**src/rtl/serdes_pkg.sv**
```systemverilog
// Shared types and constants for the serializer/deserializer pair.
package serdes_pkg;

  typedef enum logic [0:0] {
    IDLE_S  = 1'b0,
    SHIFT_S = 1'b1
  } deser_state_e;

  localparam int unsigned DEFAULT_DATA_BUS_WIDTH = 16;
  localparam int unsigned MIN_FLUSH_BITS         = 3;

endpackage

```
**src/rtl/deser_out_reg.sv**
```systemverilog
// Valid/ready holding register for deserialized words; drops a new word and
// pulses ovf_o when the register is occupied and not draining in that cycle.
module deser_out_reg #(
  parameter int W = 16,
  parameter int M = 4
) (
  input  logic         clk_i,
  input  logic         rst_i,
  input  logic         load_i,
  input  logic [W-1:0] load_data_i,
  input  logic [M-1:0] load_mod_i,
  input  logic         ready_i,
  output logic [W-1:0] data_o,
  output logic [M-1:0] mod_o,
  output logic         val_o,
  output logic         ovf_o
);

  logic [W-1:0] data_q, data_d;
  logic [M-1:0] mod_q, mod_d;
  logic         val_q, val_d;
  logic         ovf_q, ovf_d;

  // Load/drain/drop decision; a drain and a load may share one cycle.
  always_comb begin
    data_d = data_q;
    mod_d  = mod_q;
    val_d  = val_q;
    ovf_d  = 1'b0;
    if (load_i) begin
      if (!val_q || ready_i) begin
        data_d = load_data_i;
        mod_d  = load_mod_i;
        val_d  = 1'b1;
      end else begin
        ovf_d  = 1'b1;
      end
    end else if (val_q && ready_i) begin
      val_d = 1'b0;
    end else begin
      val_d = val_q;
    end
  end

  // Holding register state.
  always_ff @(posedge clk_i or posedge rst_i) begin
    if (rst_i) begin
      data_q <= '0;
      mod_q  <= '0;
      val_q  <= 1'b0;
      ovf_q  <= 1'b0;
    end else begin
      data_q <= data_d;
      mod_q  <= mod_d;
      val_q  <= val_d;
      ovf_q  <= ovf_d;
    end
  end

  assign data_o = data_q;
  assign mod_o  = mod_q;
  assign val_o  = val_q;
  assign ovf_o  = ovf_q;

endmodule

```
**src/rtl/deserializer.sv**
```systemverilog
// Packs an MSB-first serial stream into W-bit words with a valid-bit count.
// Define DESERIALIZER_PARTIAL_FLUSH_EN to emit left-aligned partial bursts of 3..W-1 bits.
module deserializer
  import serdes_pkg::*;
#(
  parameter int DATA_BUS_WIDTH = DEFAULT_DATA_BUS_WIDTH,
  parameter int DATA_MOD_WIDTH = $clog2(DATA_BUS_WIDTH)
) (
  input  logic                      clk_i,
  input  logic                      rst_i,
  input  logic                      ser_data_i,
  input  logic                      ser_data_val_i,
  output logic [DATA_BUS_WIDTH-1:0] deser_data_o,
  output logic [DATA_MOD_WIDTH-1:0] deser_data_mod_o,
  output logic                      deser_data_val_o,
  input  logic                      deser_data_ready_i,
  output logic                      busy_o,
  output logic                      ovf_o,
  output logic                      short_o
);

  localparam int W = DATA_BUS_WIDTH;
  localparam int M = DATA_MOD_WIDTH;
  localparam logic [M-1:0] LAST_CNT = M'(W - 1);

  deser_state_e state_q, state_d;
  logic [M-1:0] bit_cnt_q, bit_cnt_d;
  // Only W-1 history bits are kept: the W-th bit goes straight into the output word.
  logic [W-2:0] shift_buf_q, shift_buf_d;
  logic         busy_q, busy_d;
  logic         short_q, short_d;

  logic [W-1:0] shifted_s;
  logic         load_s;
  logic [W-1:0] load_data_s;
  logic [M-1:0] load_mod_s;

`ifdef DESERIALIZER_PARTIAL_FLUSH_EN
  localparam logic [M-1:0] MIN_FLUSH_CNT = M'(MIN_FLUSH_BITS);
  logic [M:0] pad_s;
`endif

  assign shifted_s = {shift_buf_q, ser_data_i};

  // Sampling FSM, bit counter and word/flush generation.
  always_comb begin
    state_d     = state_q;
    bit_cnt_d   = bit_cnt_q;
    shift_buf_d = shift_buf_q;
    short_d     = 1'b0;
    load_s      = 1'b0;
    load_data_s = '0;
    load_mod_s  = '0;
`ifdef DESERIALIZER_PARTIAL_FLUSH_EN
    pad_s       = (M+1)'(W) - {1'b0, bit_cnt_q};
`endif
    case (state_q)
      IDLE_S: begin
        if (ser_data_val_i) begin
          state_d     = SHIFT_S;
          shift_buf_d = shifted_s[W-2:0];
          bit_cnt_d   = M'(1);
        end else begin
          state_d     = IDLE_S;
        end
      end
      SHIFT_S: begin
        if (ser_data_val_i) begin
          shift_buf_d = shifted_s[W-2:0];
          if (bit_cnt_q == LAST_CNT) begin
            load_s      = 1'b1;
            load_data_s = shifted_s;
            load_mod_s  = '0;
            bit_cnt_d   = '0;
          end else begin
            bit_cnt_d   = bit_cnt_q + M'(1);
          end
        end else begin
          state_d   = IDLE_S;
          bit_cnt_d = '0;
          if (bit_cnt_q != '0) begin
`ifdef DESERIALIZER_PARTIAL_FLUSH_EN
            if (bit_cnt_q >= MIN_FLUSH_CNT) begin
              load_s      = 1'b1;
              load_data_s = {1'b0, shift_buf_q} << pad_s;
              load_mod_s  = bit_cnt_q;
            end else begin
              short_d     = 1'b1;
            end
`else
            short_d = 1'b1;
`endif
          end else begin
            short_d = 1'b0;
          end
        end
      end
      default: begin
        state_d   = IDLE_S;
        bit_cnt_d = '0;
      end
    endcase
    busy_d = (bit_cnt_d != '0);
  end

  // Sampling state registers.
  always_ff @(posedge clk_i or posedge rst_i) begin
    if (rst_i) begin
      state_q     <= IDLE_S;
      bit_cnt_q   <= '0;
      shift_buf_q <= '0;
      busy_q      <= 1'b0;
      short_q     <= 1'b0;
    end else begin
      state_q     <= state_d;
      bit_cnt_q   <= bit_cnt_d;
      shift_buf_q <= shift_buf_d;
      busy_q      <= busy_d;
      short_q     <= short_d;
    end
  end

  deser_out_reg #(
    .W (W),
    .M (M)
  ) u_out_reg (
    .clk_i       (clk_i),
    .rst_i       (rst_i),
    .load_i      (load_s),
    .load_data_i (load_data_s),
    .load_mod_i  (load_mod_s),
    .ready_i     (deser_data_ready_i),
    .data_o      (deser_data_o),
    .mod_o       (deser_data_mod_o),
    .val_o       (deser_data_val_o),
    .ovf_o       (ovf_o)
  );

  assign busy_o  = busy_q;
  assign short_o = short_q;

endmodule
```
**config.mk**
```make
export PLATFORM = ihp-sg13g2
export DESIGN_NAME = deserializer
export DESIGN_NICKNAME = d
export VERILOG_FILES = /design/src/rtl/serdes_pkg.sv /design/src/rtl/deser_out_reg.sv /design/src/rtl/deserializer.sv
export SDC_FILE = /design/constraint.sdc
export NUM_CORES = 1
export LEC_CHECK = 0
export BUFFER_PORTS_ARGS = -buffer_cell sg13g2_buf_4
export CORE_AREA = 24 24 110 113
export DETAILED_ROUTE_END_ITERATION = 8
export DIE_AREA = 0 0 134 137
export REMOVE_ABC_BUFFERS = 1
export SLEW_MARGIN = 20
export SYNTH_ARGS = -nofsm -noshare
export SYNTH_HDL_FRONTEND = slang
export SYNTH_SLANG_ARGS = --single-unit
```
**constraint.sdc**
```tcl
create_clock -name clk_i -period 1.6 [get_ports clk_i]
set_clock_uncertainty 0.15 [all_clocks]
set_input_delay 0 -clock clk_i [delete_from_list [all_inputs] [get_ports clk_i]]
set_output_delay 0 -clock clk_i [all_outputs]
set_load 0.005 [all_outputs]
```
# After elaboration in Yosys (flattened, before gate mapping)
# Cells that the tools add are included.
[op_classes]
n_reduce_logical = 8
addsub = 1
n_eq_ne = 2
mux = 20
bitwise_logic = 1
[op_table]
columns = ["cell", "count"]
rows = [
  ["two-way mux 16 bit", 3],
  ["two-way mux 15 bit", 1],
  ["two-way mux 1 bit", 12],
  ["two-way mux 4 bit", 3],
  ["one-hot mux 4 bit (2 select lines)", 1],
  ["nonzero test 4 bit", 2],
  ["adder 4 x 1 -> 4 bit (second input constant)", 1],
  ["equality test 4 bit (second input constant)", 1],
  ["AND reduction 2 bit", 2],
  ["!= test 2 x 1 -> 1 bit (second input constant)", 1],
  ["nonzero test 2 bit", 1],
  ["logical AND 1 bit", 1],
  ["zero test 1 bit", 1],
  ["logical OR 1 bit", 1],
  ["inverter 1 bit", 1],
]
[totals]
input_bits = 5
elab_cells = 40
regBits = 40

# Depth between registers and ports, before layout
# Gate-level depths: netlist (run 1).
[logic_depth]
ltp_word = 6
depth_mapped = 6
ltp_nobuf = 4

# Modules after synthesis
# From an unflattened synthesis (run 1), not the netlist that was laid out.
[unflattened]
cells_unflattened = 132
hier_area_um2 = 3313.1
[modules_own_cells]
columns = ["mod", "instances", "area_per_inst_um2", "seq_area_each_um2", "cells_each"]
rows = [
  ["deserializer", 1, 1774.5, 1077.8, 82],
  ["deser_out_reg", 1, 1538.6, 1077.8, 50],
]

# Worst setup path after synthesis (run 1)
# Ideal clock, no wire load.
[synth_path]
path_type = "reg-to-reg"
start = "register bit_cnt_q[0]"
end = "register u_out_reg.data_q[10], in the netlist u_out_reg.data_o[10]"
setup_time_ps = 122
path_buffers = 2
slack_ps = 422
path_stages_with_launch = 7
synth_period_minus_slack_ps = 1178
required_time_ps = 1328
t_arrival_ps = 906
cell_sequence = "dfrbpq_1 > and4_1 > nand3_1 > nor2b_2 > buf_8 > buf_16 > mux2_1"
[synth_between]
elab_chain_cells = 5
word_cells_on_any_way = 8
[synth_rtl]
columns = ["element", "line_no", "rtl"]
rows = [
  ["start: declaration", "deserializer.sv:27", "logic [M-1:0] bit_cnt_q, bit_cnt_d;"],
  ["start signal: assignment", "deserializer.sv:116", "bit_cnt_q <= bit_cnt_d;"],
  ["equality test 4 bit (*)", "deserializer.sv:70", "if (bit_cnt_q == LAST_CNT) begin"],
  ["two-way mux 1 bit", "deserializer.sv:70", ""],
  ["two-way mux 1 bit", "deserializer.sv:68", "if (ser_data_val_i) begin"],
  ["two-way mux 1 bit", "deserializer.sv:57", "case (state_q)"],
  ["AND reduction 2 bit (no source line)", "--", ""],
  ["end signal: assignment", "deser_out_reg.sv:53", "data_q <= data_d;"],
  ["end: declaration", "deser_out_reg.sv:19", "logic [W-1:0] data_q, data_d;"],
]
# Every way passes the cells marked *; elsewhere a longest branch is shown, timed or not.
# A chain may end at the register's enable or synchronous reset.

# Worst setup path after layout (run 1)
[layout_path]
start = "register bit_cnt_q[0]"
end = "register u_out_reg.data_q[2], in the netlist u_out_reg.data_o[2]"
# The elaborated chain is that of the path after synthesis.

==> results.cfg, run 1 <==
[global_route]
grt_remaining_overflow = 0
antenna_found_initial = 0
grt_pass1_wl_mm = 6.69
grt_pass1_vias = 996
track_usage_pct = 3.44
grt_max_degree = 9

[place]
io_buffers = 24
hpwl_mm = 3.30
gp_congestion = 0.504

[cells_and_area]
syn_to_final_growth_pct = 19.3
fin_util_pct = 48.9
drive_gt1_share_pct = 26.8
layout_common_cells = dfrbpq_1, buf_4, mux2_1
multi_input_area_sq_um = 818
mostFrequentLayoutCell = dfrbpq_1
fin_nets = 164
num-fill-cells = 406
antennaDiodeCount = 0
seqCellArea_sq_um = 1960

[critical_path]
cp_top_family = simple AND/OR/NAND/NOR gates
endpoint_kind = flop
start_kind = flop
cp_max_fo = 7
worst_ep_arrival_time_ns = 1.39
crit_buf_inv = 1
required_ns = 1.55
critPathSlowestCell = dfrbpq_1
critPathKind = flop to flop
path_cells = and4_1 -> nand3_1 -> nor2b_2 -> buf_1 -> mux2_2
crit_path_max_incr_delay_ns = 0.25

[sta]
setup_viol = 0
fmax_mhz = 698
slew_violations = 0
finalHoldViolCount = 0
max-slew-margin-rel_pct = 91.2
grt_setup_unrepaired = false
finalCritPeriodShare_pct = 89.6
drv_fanout = 0
post-route-min-period_ns = 1.43
tns_ns = 0
worst_pin_slew_ns = 0.221

[routing]
finalWirelength_mm = 4.26
drtAntennaViolNets = 0
viasPerCell = 5.64
metal2_length_mm = 2.24
drc = 0
dr_wl_metal3_mm = 1.99
drtIter0Drc = 39
route.vias.total = 885
metal4RoutedLength_um = 27
wl_per_cell_um = 27.1
firstDrtPassIters = 4

[clock_tree]
cts_setup_buffers = 0
cts_sinks = 40
cts-root-buf = buf_4
clk_pin_slew_ns = 0.04
cts_buffers = 9
cts_buffer_depth = 2
htree_levels = 3
clkLatencyLatePin_ns = 0.22
cts_tree = built

[power]
ir_worst_vdd_uv = 3630
p_leak_uw = 0.252
cellPowerDensity_nw_per_um2 = 624

[synthesis]
synth.avg_cell_area_sq_um = 26.4
ys_ff_latch = 40
synth_area_sq_um = 2930
synth.area.top_cells = dfrbpq_1, mux2_1, mux2_2, buf_16, buf_1
yosys.area.top_type = dfrbpq_1
postSynthCellCount = 111
dominantRegCellSynth = dfrbpq_1
synth_cell_types = 24
ys_warn_count = 1
netlist.area_leader.share_pct = 67.0
ys_seq_area_share_pct = 67.0

[floorplan]
dieArea_sq_um = 18400
chipHeight_um = 137
die_w_um = 134
taps = 0
core_area_sq_um = 7150
io_pins = 29
num_rows = 22
start_util_pct = 41.0

[hold_path]
hp-class = flop to flop

[run]
drv_cap = 0

[status]
status = finished clean
## kinds of logic (layout without fill, tap and decap cells)
logic type / after synthesis / count (layout) / share of synthesized area (%)
muxes: 31 / 31 / 19.6
buffers and inverters: 13 / 56 / 4.84
DFF: 40 / 40 / 67.0
other: 1 / 4 / 0.248
AOI/OAI and AO/OA: 8 / 8 / 2.73
and+or+nand+nor: 18 / 18 / 5.64
## worst paths after layout
kind / start / endpoint / slack [ns] / depth (start not counted)
max: bit_cnt_q[0]$_DFF_PP0_ / u_out_reg.data_o[2]$_DFFE_PP0P_ / 0.17 / 5
min: u_out_reg.data_o[6]$_DFFE_PP0P_ / u_out_reg.data_o[6]$_DFFE_PP0P_ / 0.17 / 1
max reg2reg: bit_cnt_q[0]$_DFF_PP0_ / u_out_reg.data_o[2]$_DFFE_PP0P_ / 0.17 / 5
min reg2reg: u_out_reg.data_o[6]$_DFFE_PP0P_ / u_out_reg.data_o[6]$_DFFE_PP0P_ / 0.17 / 1
max in group asynchronous: rst_i / shift_buf_q[11]$_DFFE_PP0P_ / 0.57 / 5
min in group asynchronous: rst_i / short_o$_DFF_PP0_ / 0.24 / 3
## cell type report
cell class                 instances  share of cell area (%)
clock buffer                       9                    3.74
inverter                           5                   0.780
multi-input combinational         57                    23.4
sequential                        40                    56.1
tie                                4                   0.832
timing repair buffer              42                    15.1
## stage by stage
| step | cell area [sq um] | std cells | hold WS, ns | total power (uW) | worst slack [ns] |
|---|---|---|---|---|---|
| finish | 3490 | 157 | 0.169 | 2180 | 0.167 |
| global route | 3490 | 157 | 0.184 | 2260 | 0.0502 |
| CTS | 3490 | 157 | 0.175 | 2200 | 0.143 |
| detailed placement | 3280 | 143 | 0.0632 | 1790 | 0.168 |
| global placement | 3280 | 143 | 0.0494 | 1780 | 0.225 |
| floorplan | 2830 | 106 | -0.118 | 1720 | 0.258 |
## layer usage
metal	track usage (%)	up-vias	share of wire, %
Metal1	-	501	-
Metal2	8.44	378	53
Metal3	5.59	6	47
Metal4	0	0	0.63
Metal5	0	-	0
## Yosys cell counts, types with 2 or more instances
| cell | n |
|---|---|
| nor3_1 | 2 |
| nor2_1 | 3 |
| buf_1 | 5 |
| dfrbpq_1 | 40 |
| nand2_1 | 4 |
| inv_1 | 5 |
| a21oi_1 | 3 |
| mux2_1 | 25 |
| a21o_1 | 2 |
| o21ai_1 | 3 |
| mux2_2 | 6 |
## flip-flops by register name, indices dropped and copies added (netlist names)
signal            cells
bit_cnt_q             4
busy_o                1
shift_buf_q          15
short_o               1
state_q               1
u_out_reg.data_o     16
u_out_reg.ovf_o       1
u_out_reg.val_o       1
## what timing repair did
item	CTS	global route
hold buffers	5	0
gates resized for setup	0	0
endpoints found under the hold margin	9	0
## report_power, final
group          switching (uW)  internal, uW  total [uW]
Combinational            46.7          98.4         145
Clock                     202           206         407
Sequential               73.5          1550        1630
Total                     322          1860        2180
Note: power is estimated with default switching activity, not from simulation.
==> inputs of run 2 (changes only) <==
BUFFER_PORTS_ARGS = unset   (was -buffer_cell sg13g2_buf_4)
CTS_BUF_LIST = sg13g2_buf_4 sg13g2_buf_8 sg13g2_buf_16   (was unset)
DONT_BUFFER_PORTS = 1   (was unset)
==> run 2 against run 1 <==
  * Wire length up 3.0%
  * Utilization is 2.9 points lower
  * Global-route usage grew 0.16 points
  * Register-to-register slack better by 0.09 ns
  * Cell count decreased by 10%
  * Critical path type is now primary input to flop
  * Largest power group unchanged
==> results.cfg, run 2 (same netlist as run 1, synthesis figures left out) <==
[status]
status = finished clean

[critical_path]
crit_path_max_incr_delay_ns = 0.37
ff2ff_setup_slack_ns = 0.26
path_cells = dlygate4sd3_1 -> buf_1 -> and4_1 -> nand3_1 -> nor2b_2 -> buf_2 -> mux2_2
endpoint_kind = flop
start_kind = primary input
path_depth = 7
r2r_cells = 5
reg2reg_to = u_out_reg.data_o[14]$_DFFE_PP0P_
cp_top_family = buffers and inverters
required_ns = 1.55
critPathSlowestCell = dlygate4sd3_1
crit_buf_inv = 3
worst_ep_arrival_time_ns = 1.43
critPathKind = primary input to flop
r2r_start = bit_cnt_q[0]$_DFF_PP0_
cp_max_fo = 10

[floorplan]
io_pins = 29
die_w_um = 134
num_rows = 22
core_area_sq_um = 7150
chipHeight_um = 137
dieArea_sq_um = 18400
start_util_pct = 41.0
taps = 0

[power]
p_int_uw = 1910
ir_worst_vdd_uv = 4410
power_uw = 2240
p_sw_share_pct = 14.9
p_sw_uw = 334
power.share.sequential_pct = 72.7
pwr-share-comb_pct = 8.9
p_leak_uw = 0.260
pwr-share-clk_pct = 18.4
cellPowerDensity_nw_per_um2 = 683

[routing]
finalWirelength_mm = 4.39
dr_wl_metal3_mm = 2.02
drtIter0Drc = 40
drc = 0
drtAntennaViolNets = 0
viasPerCell = 6.21
route.vias.total = 875
metal4RoutedLength_um = 64
metal2_length_mm = 2.30
wl_per_cell_um = 31.1
top_layer = Metal4
firstDrtPassIters = 4

[cells_and_area]
largest_register_ff_count = 16
antennaDiodeCount = 0
drive_gt1_share_pct = 13.5
syn_to_final_growth_pct = 12.2
layout_common_cells = dfrbpq_1, mux2_1, dlygate4sd3_1
mostFrequentLayoutCell = dfrbpq_1
fin_nets = 148

[place]
hpwl_mm = 3.12
io_buffers = 0
gp_congestion = 0.502

[clock_tree]
clkLatencyLatePin_ns = 0.22
htree_levels = 3
clk_pin_slew_ns = 0.04
cts_tree = built
cts_buffers = 9
cts_sinks = 40
cts-root-buf = buf_4
cts_buffer_depth = 2
cts_setup_buffers = 0

[global_route]
grt_max_degree = 13
grt_remaining_overflow = 0
antenna_found_initial = 0
grt_pass1_wl_mm = 6.93
grt_pass1_vias = 969
track_usage_pct = 3.60

[sta]
setup_viol = 0
max-slew-margin-rel_pct = 91.2
finalCritPeriodShare_pct = 92.1
finalHoldViolCount = 0
slew_violations = 0
tns_ns = 0
drv_fanout = 0
fmax_mhz = 679
grt_setup_unrepaired = false
fin_hold_ws_ns = 0.0670
post-route-min-period_ns = 1.47
worst_pin_slew_ns = 0.221

[hold_path]
min_to = short_o$_DFF_PP0_
hp-class = primary input to flop
holdCritStartpoint = ser_data_val_i
hold_depth = 2

[run]
drv_cap = 0
run 2: cell count changes in the layout (fill, tap and decap cells not counted), sizes merged:
| cell | change |
|---|---|
| dlygate4sd3 | +9 |
| buf | -25 |
run 2: stage by stage:
step                std cells  utilization [%]  setup slack, ns  cell area [sq um]
finish                    141             46.0            0.127               3280
global route              141             46.0           0.0162               3280
CTS                       139             45.7           0.0220               3270
detailed placement        116             40.7            0.192               2910
global placement          116             40.7            0.237               2910
floorplan                 106                -            0.258               2830
run 2: how the worst max path moves through the flow:
stage / to / slack [ns] / start
6_report: u_out_reg.data_o[14]$_DFFE_PP0P_ / 0.13 / ser_data_val_i
5_1_grt: u_out_reg.data_o[0]$_DFFE_PP0P_ / 0.02 / ser_data_val_i
4_1_cts: u_out_reg.data_o[1]$_DFFE_PP0P_ / 0.02 / ser_data_val_i
3_5_place_dp: u_out_reg.data_o[0]$_DFFE_PP0P_ / 0.19 / bit_cnt_q[1]$_DFF_PP0_
3_3_place_gp: u_out_reg.data_o[1]$_DFFE_PP0P_ / 0.24 / bit_cnt_q[0]$_DFF_PP0_
2_1_floorplan: u_out_reg.data_o[0]$_DFFE_PP0P_ / 0.26 / bit_cnt_q[0]$_DFF_PP0_
run 2: timing repair:
item,4_1_cts,5_1_grt
hold buffers,14,0
endpoints found under the hold margin,30,0
gates resized for setup,0,2
setup endpoints to repair,0,15
run 2: area by class of cell:
cell class / instances / area [sq um]
clock buffer: 9 / 131
multi-input combinational: 57 / 818
tie: 4 / 29.0
sequential: 40 / 1960
fill: 407 / 3860
inverter: 5 / 27.2
timing repair buffer: 26 / 319
run 2: routing by layer:
metal | vias up | global-route usage, %
Metal1 | 469 | -
Metal2 | 388 | 8.61
Metal3 | 18 | 6.00
Metal4 | 0 | 0.0244
Metal5 | - | 0
run 2: power groups by stage:
stage | registers, uW | clock network (uW) | logic [uW]
final | 1630 | 413 | 200
after global routing | 1650 | 463 | 217
after CTS | 1630 | 426 | 198
after detailed placement | 1650 | 0 | 120
after global placement | 1640 | 0 | 116
after floorplan | 1620 | 0 | 104
==> inputs of run 3 (changes only) <==
CORE_AREA = 24 24 130 133   (was 24 24 110 113)
DIE_AREA = 0 0 154 157   (was 0 0 134 137)
==> run 3 against run 2 <==
  * Sequential share of layout area is 1.3 points higher
  * Final area fell by 2.1%
  * Utilization is 17 points lower
  * Critical path type unchanged
  * Sequential power hardly changed
  * Largest power group unchanged
  * Worst hold slack improved by 0.0084 ns
==> results.cfg, run 3 (same netlist as run 1, synthesis figures left out) <==
[global_route]
grt_pass1_vias = 912
track_usage_pct = 2.53
grt_pass1_wl_mm = 6.29
grt_max_degree = 16
antenna_found_initial = 0
grt_remaining_overflow = 0

[critical_path]
ff2ff_setup_slack_ns = 0.26
worst_ep_arrival_time_ns = 1.37
start_kind = primary input
required_ns = 1.55
endpoint_kind = flop
r2r_cells = 5
cp_max_fo = 8
critPathKind = primary input to flop

[power]
cellPowerDensity_nw_per_um2 = 678
pwr-share-comb_pct = 7.0
p_sw_share_pct = 14.3
pwr-share-clk_pct = 18.4
p_int_uw = 1870
p_sw_uw = 311
p_leak_uw = 0.512
power.share.sequential_pct = 74.6
ir_worst_vdd_uv = 3600

[floorplan]
start_util_pct = 26.2
core_area_sq_um = 11200
num_rows = 28
dieArea_sq_um = 24200
die_w_um = 154
io_pins = 29
taps = 0
chipHeight_um = 157

[place]
place_ws_ns = 0.253
dp.cells = 116
io_buffers = 0
hpwl_mm = 3.11
gp_congestion = 0.493

[routing]
firstDrtPassIters = 4
dr_wl_metal3_mm = 1.86
wl_per_cell_um = 29.7
drtIter0Drc = 38
metal4RoutedLength_um = 66
finalWirelength_mm = 4.07
route.vias.total = 831
viasPerCell = 6.07
drc = 0
metal2_length_mm = 2.14
drtAntennaViolNets = 0

[clock_tree]
cts-root-buf = buf_4
cts_buffer_depth = 2
cts_buffers = 9
clk_pin_slew_ns = 0.04
cts_tree = built
clkLatencyLatePin_ns = 0.22
htree_levels = 3
cts_sinks = 40
post_cts_resized = 0

[sta]
fmax_mhz = 705
setup_viol = 0
drv_fanout = 0
slew_violations = 0
tns_ns = 0
post-route-min-period_ns = 1.42
max-slew-margin-rel_pct = 91.6
fin_hold_ws_ns = 0.0755
grt_setup_unrepaired = false
fin_ws_ns = 0.182
worst_pin_slew_ns = 0.211
finalCritPeriodShare_pct = 88.6
finalHoldViolCount = 0

[status]
status = finished clean

[cells_and_area]
layout.cells.non_filler = 137
syn_to_final_growth_pct = 9.86
fin_util_pct = 28.8
fin_nets = 144
antennaDiodeCount = 0
largest_register_ff_count = 16
drive_gt1_share_pct = 12.4
mostFrequentLayoutCell = dfrbpq_1
num-fill-cells = 742
layout_common_cells = dfrbpq_1, mux2_1, buf_1

[hold_path]
hp-class = primary input to flop
hold_depth = 2

[run]
drv_cap = 0
[run 3: changes by cell type in the layout (fill, tap and decap cells not counted)]
cell | previous run | this run
buf_2 | 2 | 0
dlygate4sd3_1 | 14 | 10
buf_1 | 10 | 12
[run 3: timing repair]
item | CTS | global route
endpoints found under the hold margin | 26 | 0
setup endpoints to repair | 0 | 0
hold buffers | 10 | 0
setup buffers | 0 | 0
[run 3: final cells by class]
| cell class | count | area, sq um | share of cell area, % |
|---|---|---|---|
| tie | 4 | 29.0 | 0.903 |
| multi-input combinational | 57 | 818 | 25.5 |
| inverter | 5 | 27.2 | 0.847 |
| clock buffer | 9 | 131 | 4.06 |
| timing repair buffer | 22 | 250 | 7.79 |
| sequential | 40 | 1960 | 60.9 |
[run 3: routing by layer]
metal | part of all wire (%) | track usage [%] | vias to the layer above
Metal1 | - | - | 462
Metal2 | 53 | 6.30 | 358
Metal3 | 46 | 4.11 | 11
Metal4 | 1.6 | 0 | 0
Metal5 | 0 | 0 | -
[run 3: metrics by stage]
step,cell area (sq um),power (uW)
after floorplan,2830,1720
after global placement,2910,1760
after detailed placement,2910,1760
after CTS,3200,2200
after global routing,3220,2270
final,3220,2180
[run 3: final timing paths]
path                                                   from                          endpoint
worst max-delay path                         ser_data_val_i   u_out_reg.data_o[2]$_DFFE_PP0P_
worst min-delay path                         ser_data_val_i                 short_o$_DFF_PP0_
worst max register to register       bit_cnt_q[1]$_DFF_PP0_   u_out_reg.data_o[2]$_DFFE_PP0P_
worst min register to register  shift_buf_q[14]$_DFFE_PP0P_  u_out_reg.data_o[15]$_DFFE_PP0P_
max in group asynchronous                             rst_i        shift_buf_q[4]$_DFFE_PP0P_
min in group asynchronous                             rst_i                 state_q$_DFF_PP0_
[run 3: critical path: stages]
cell	delay [ns]
dlygate4sd3_1	0.34
buf_1	0.16
and4_1	0.22
nand3_1	0.15
nor2b_2	0.10
buf_1	0.19
mux2_2	0.22
[run 3: power groups by stage]
stage	Combinational (uW)	Sequential [uW]	Clock, uW
after CTS	151	1630	419
final	152	1630	401
after global placement	114	1650	0
after detailed placement	116	1650	0
after floorplan	104	1620	0
after global routing	166	1650	454
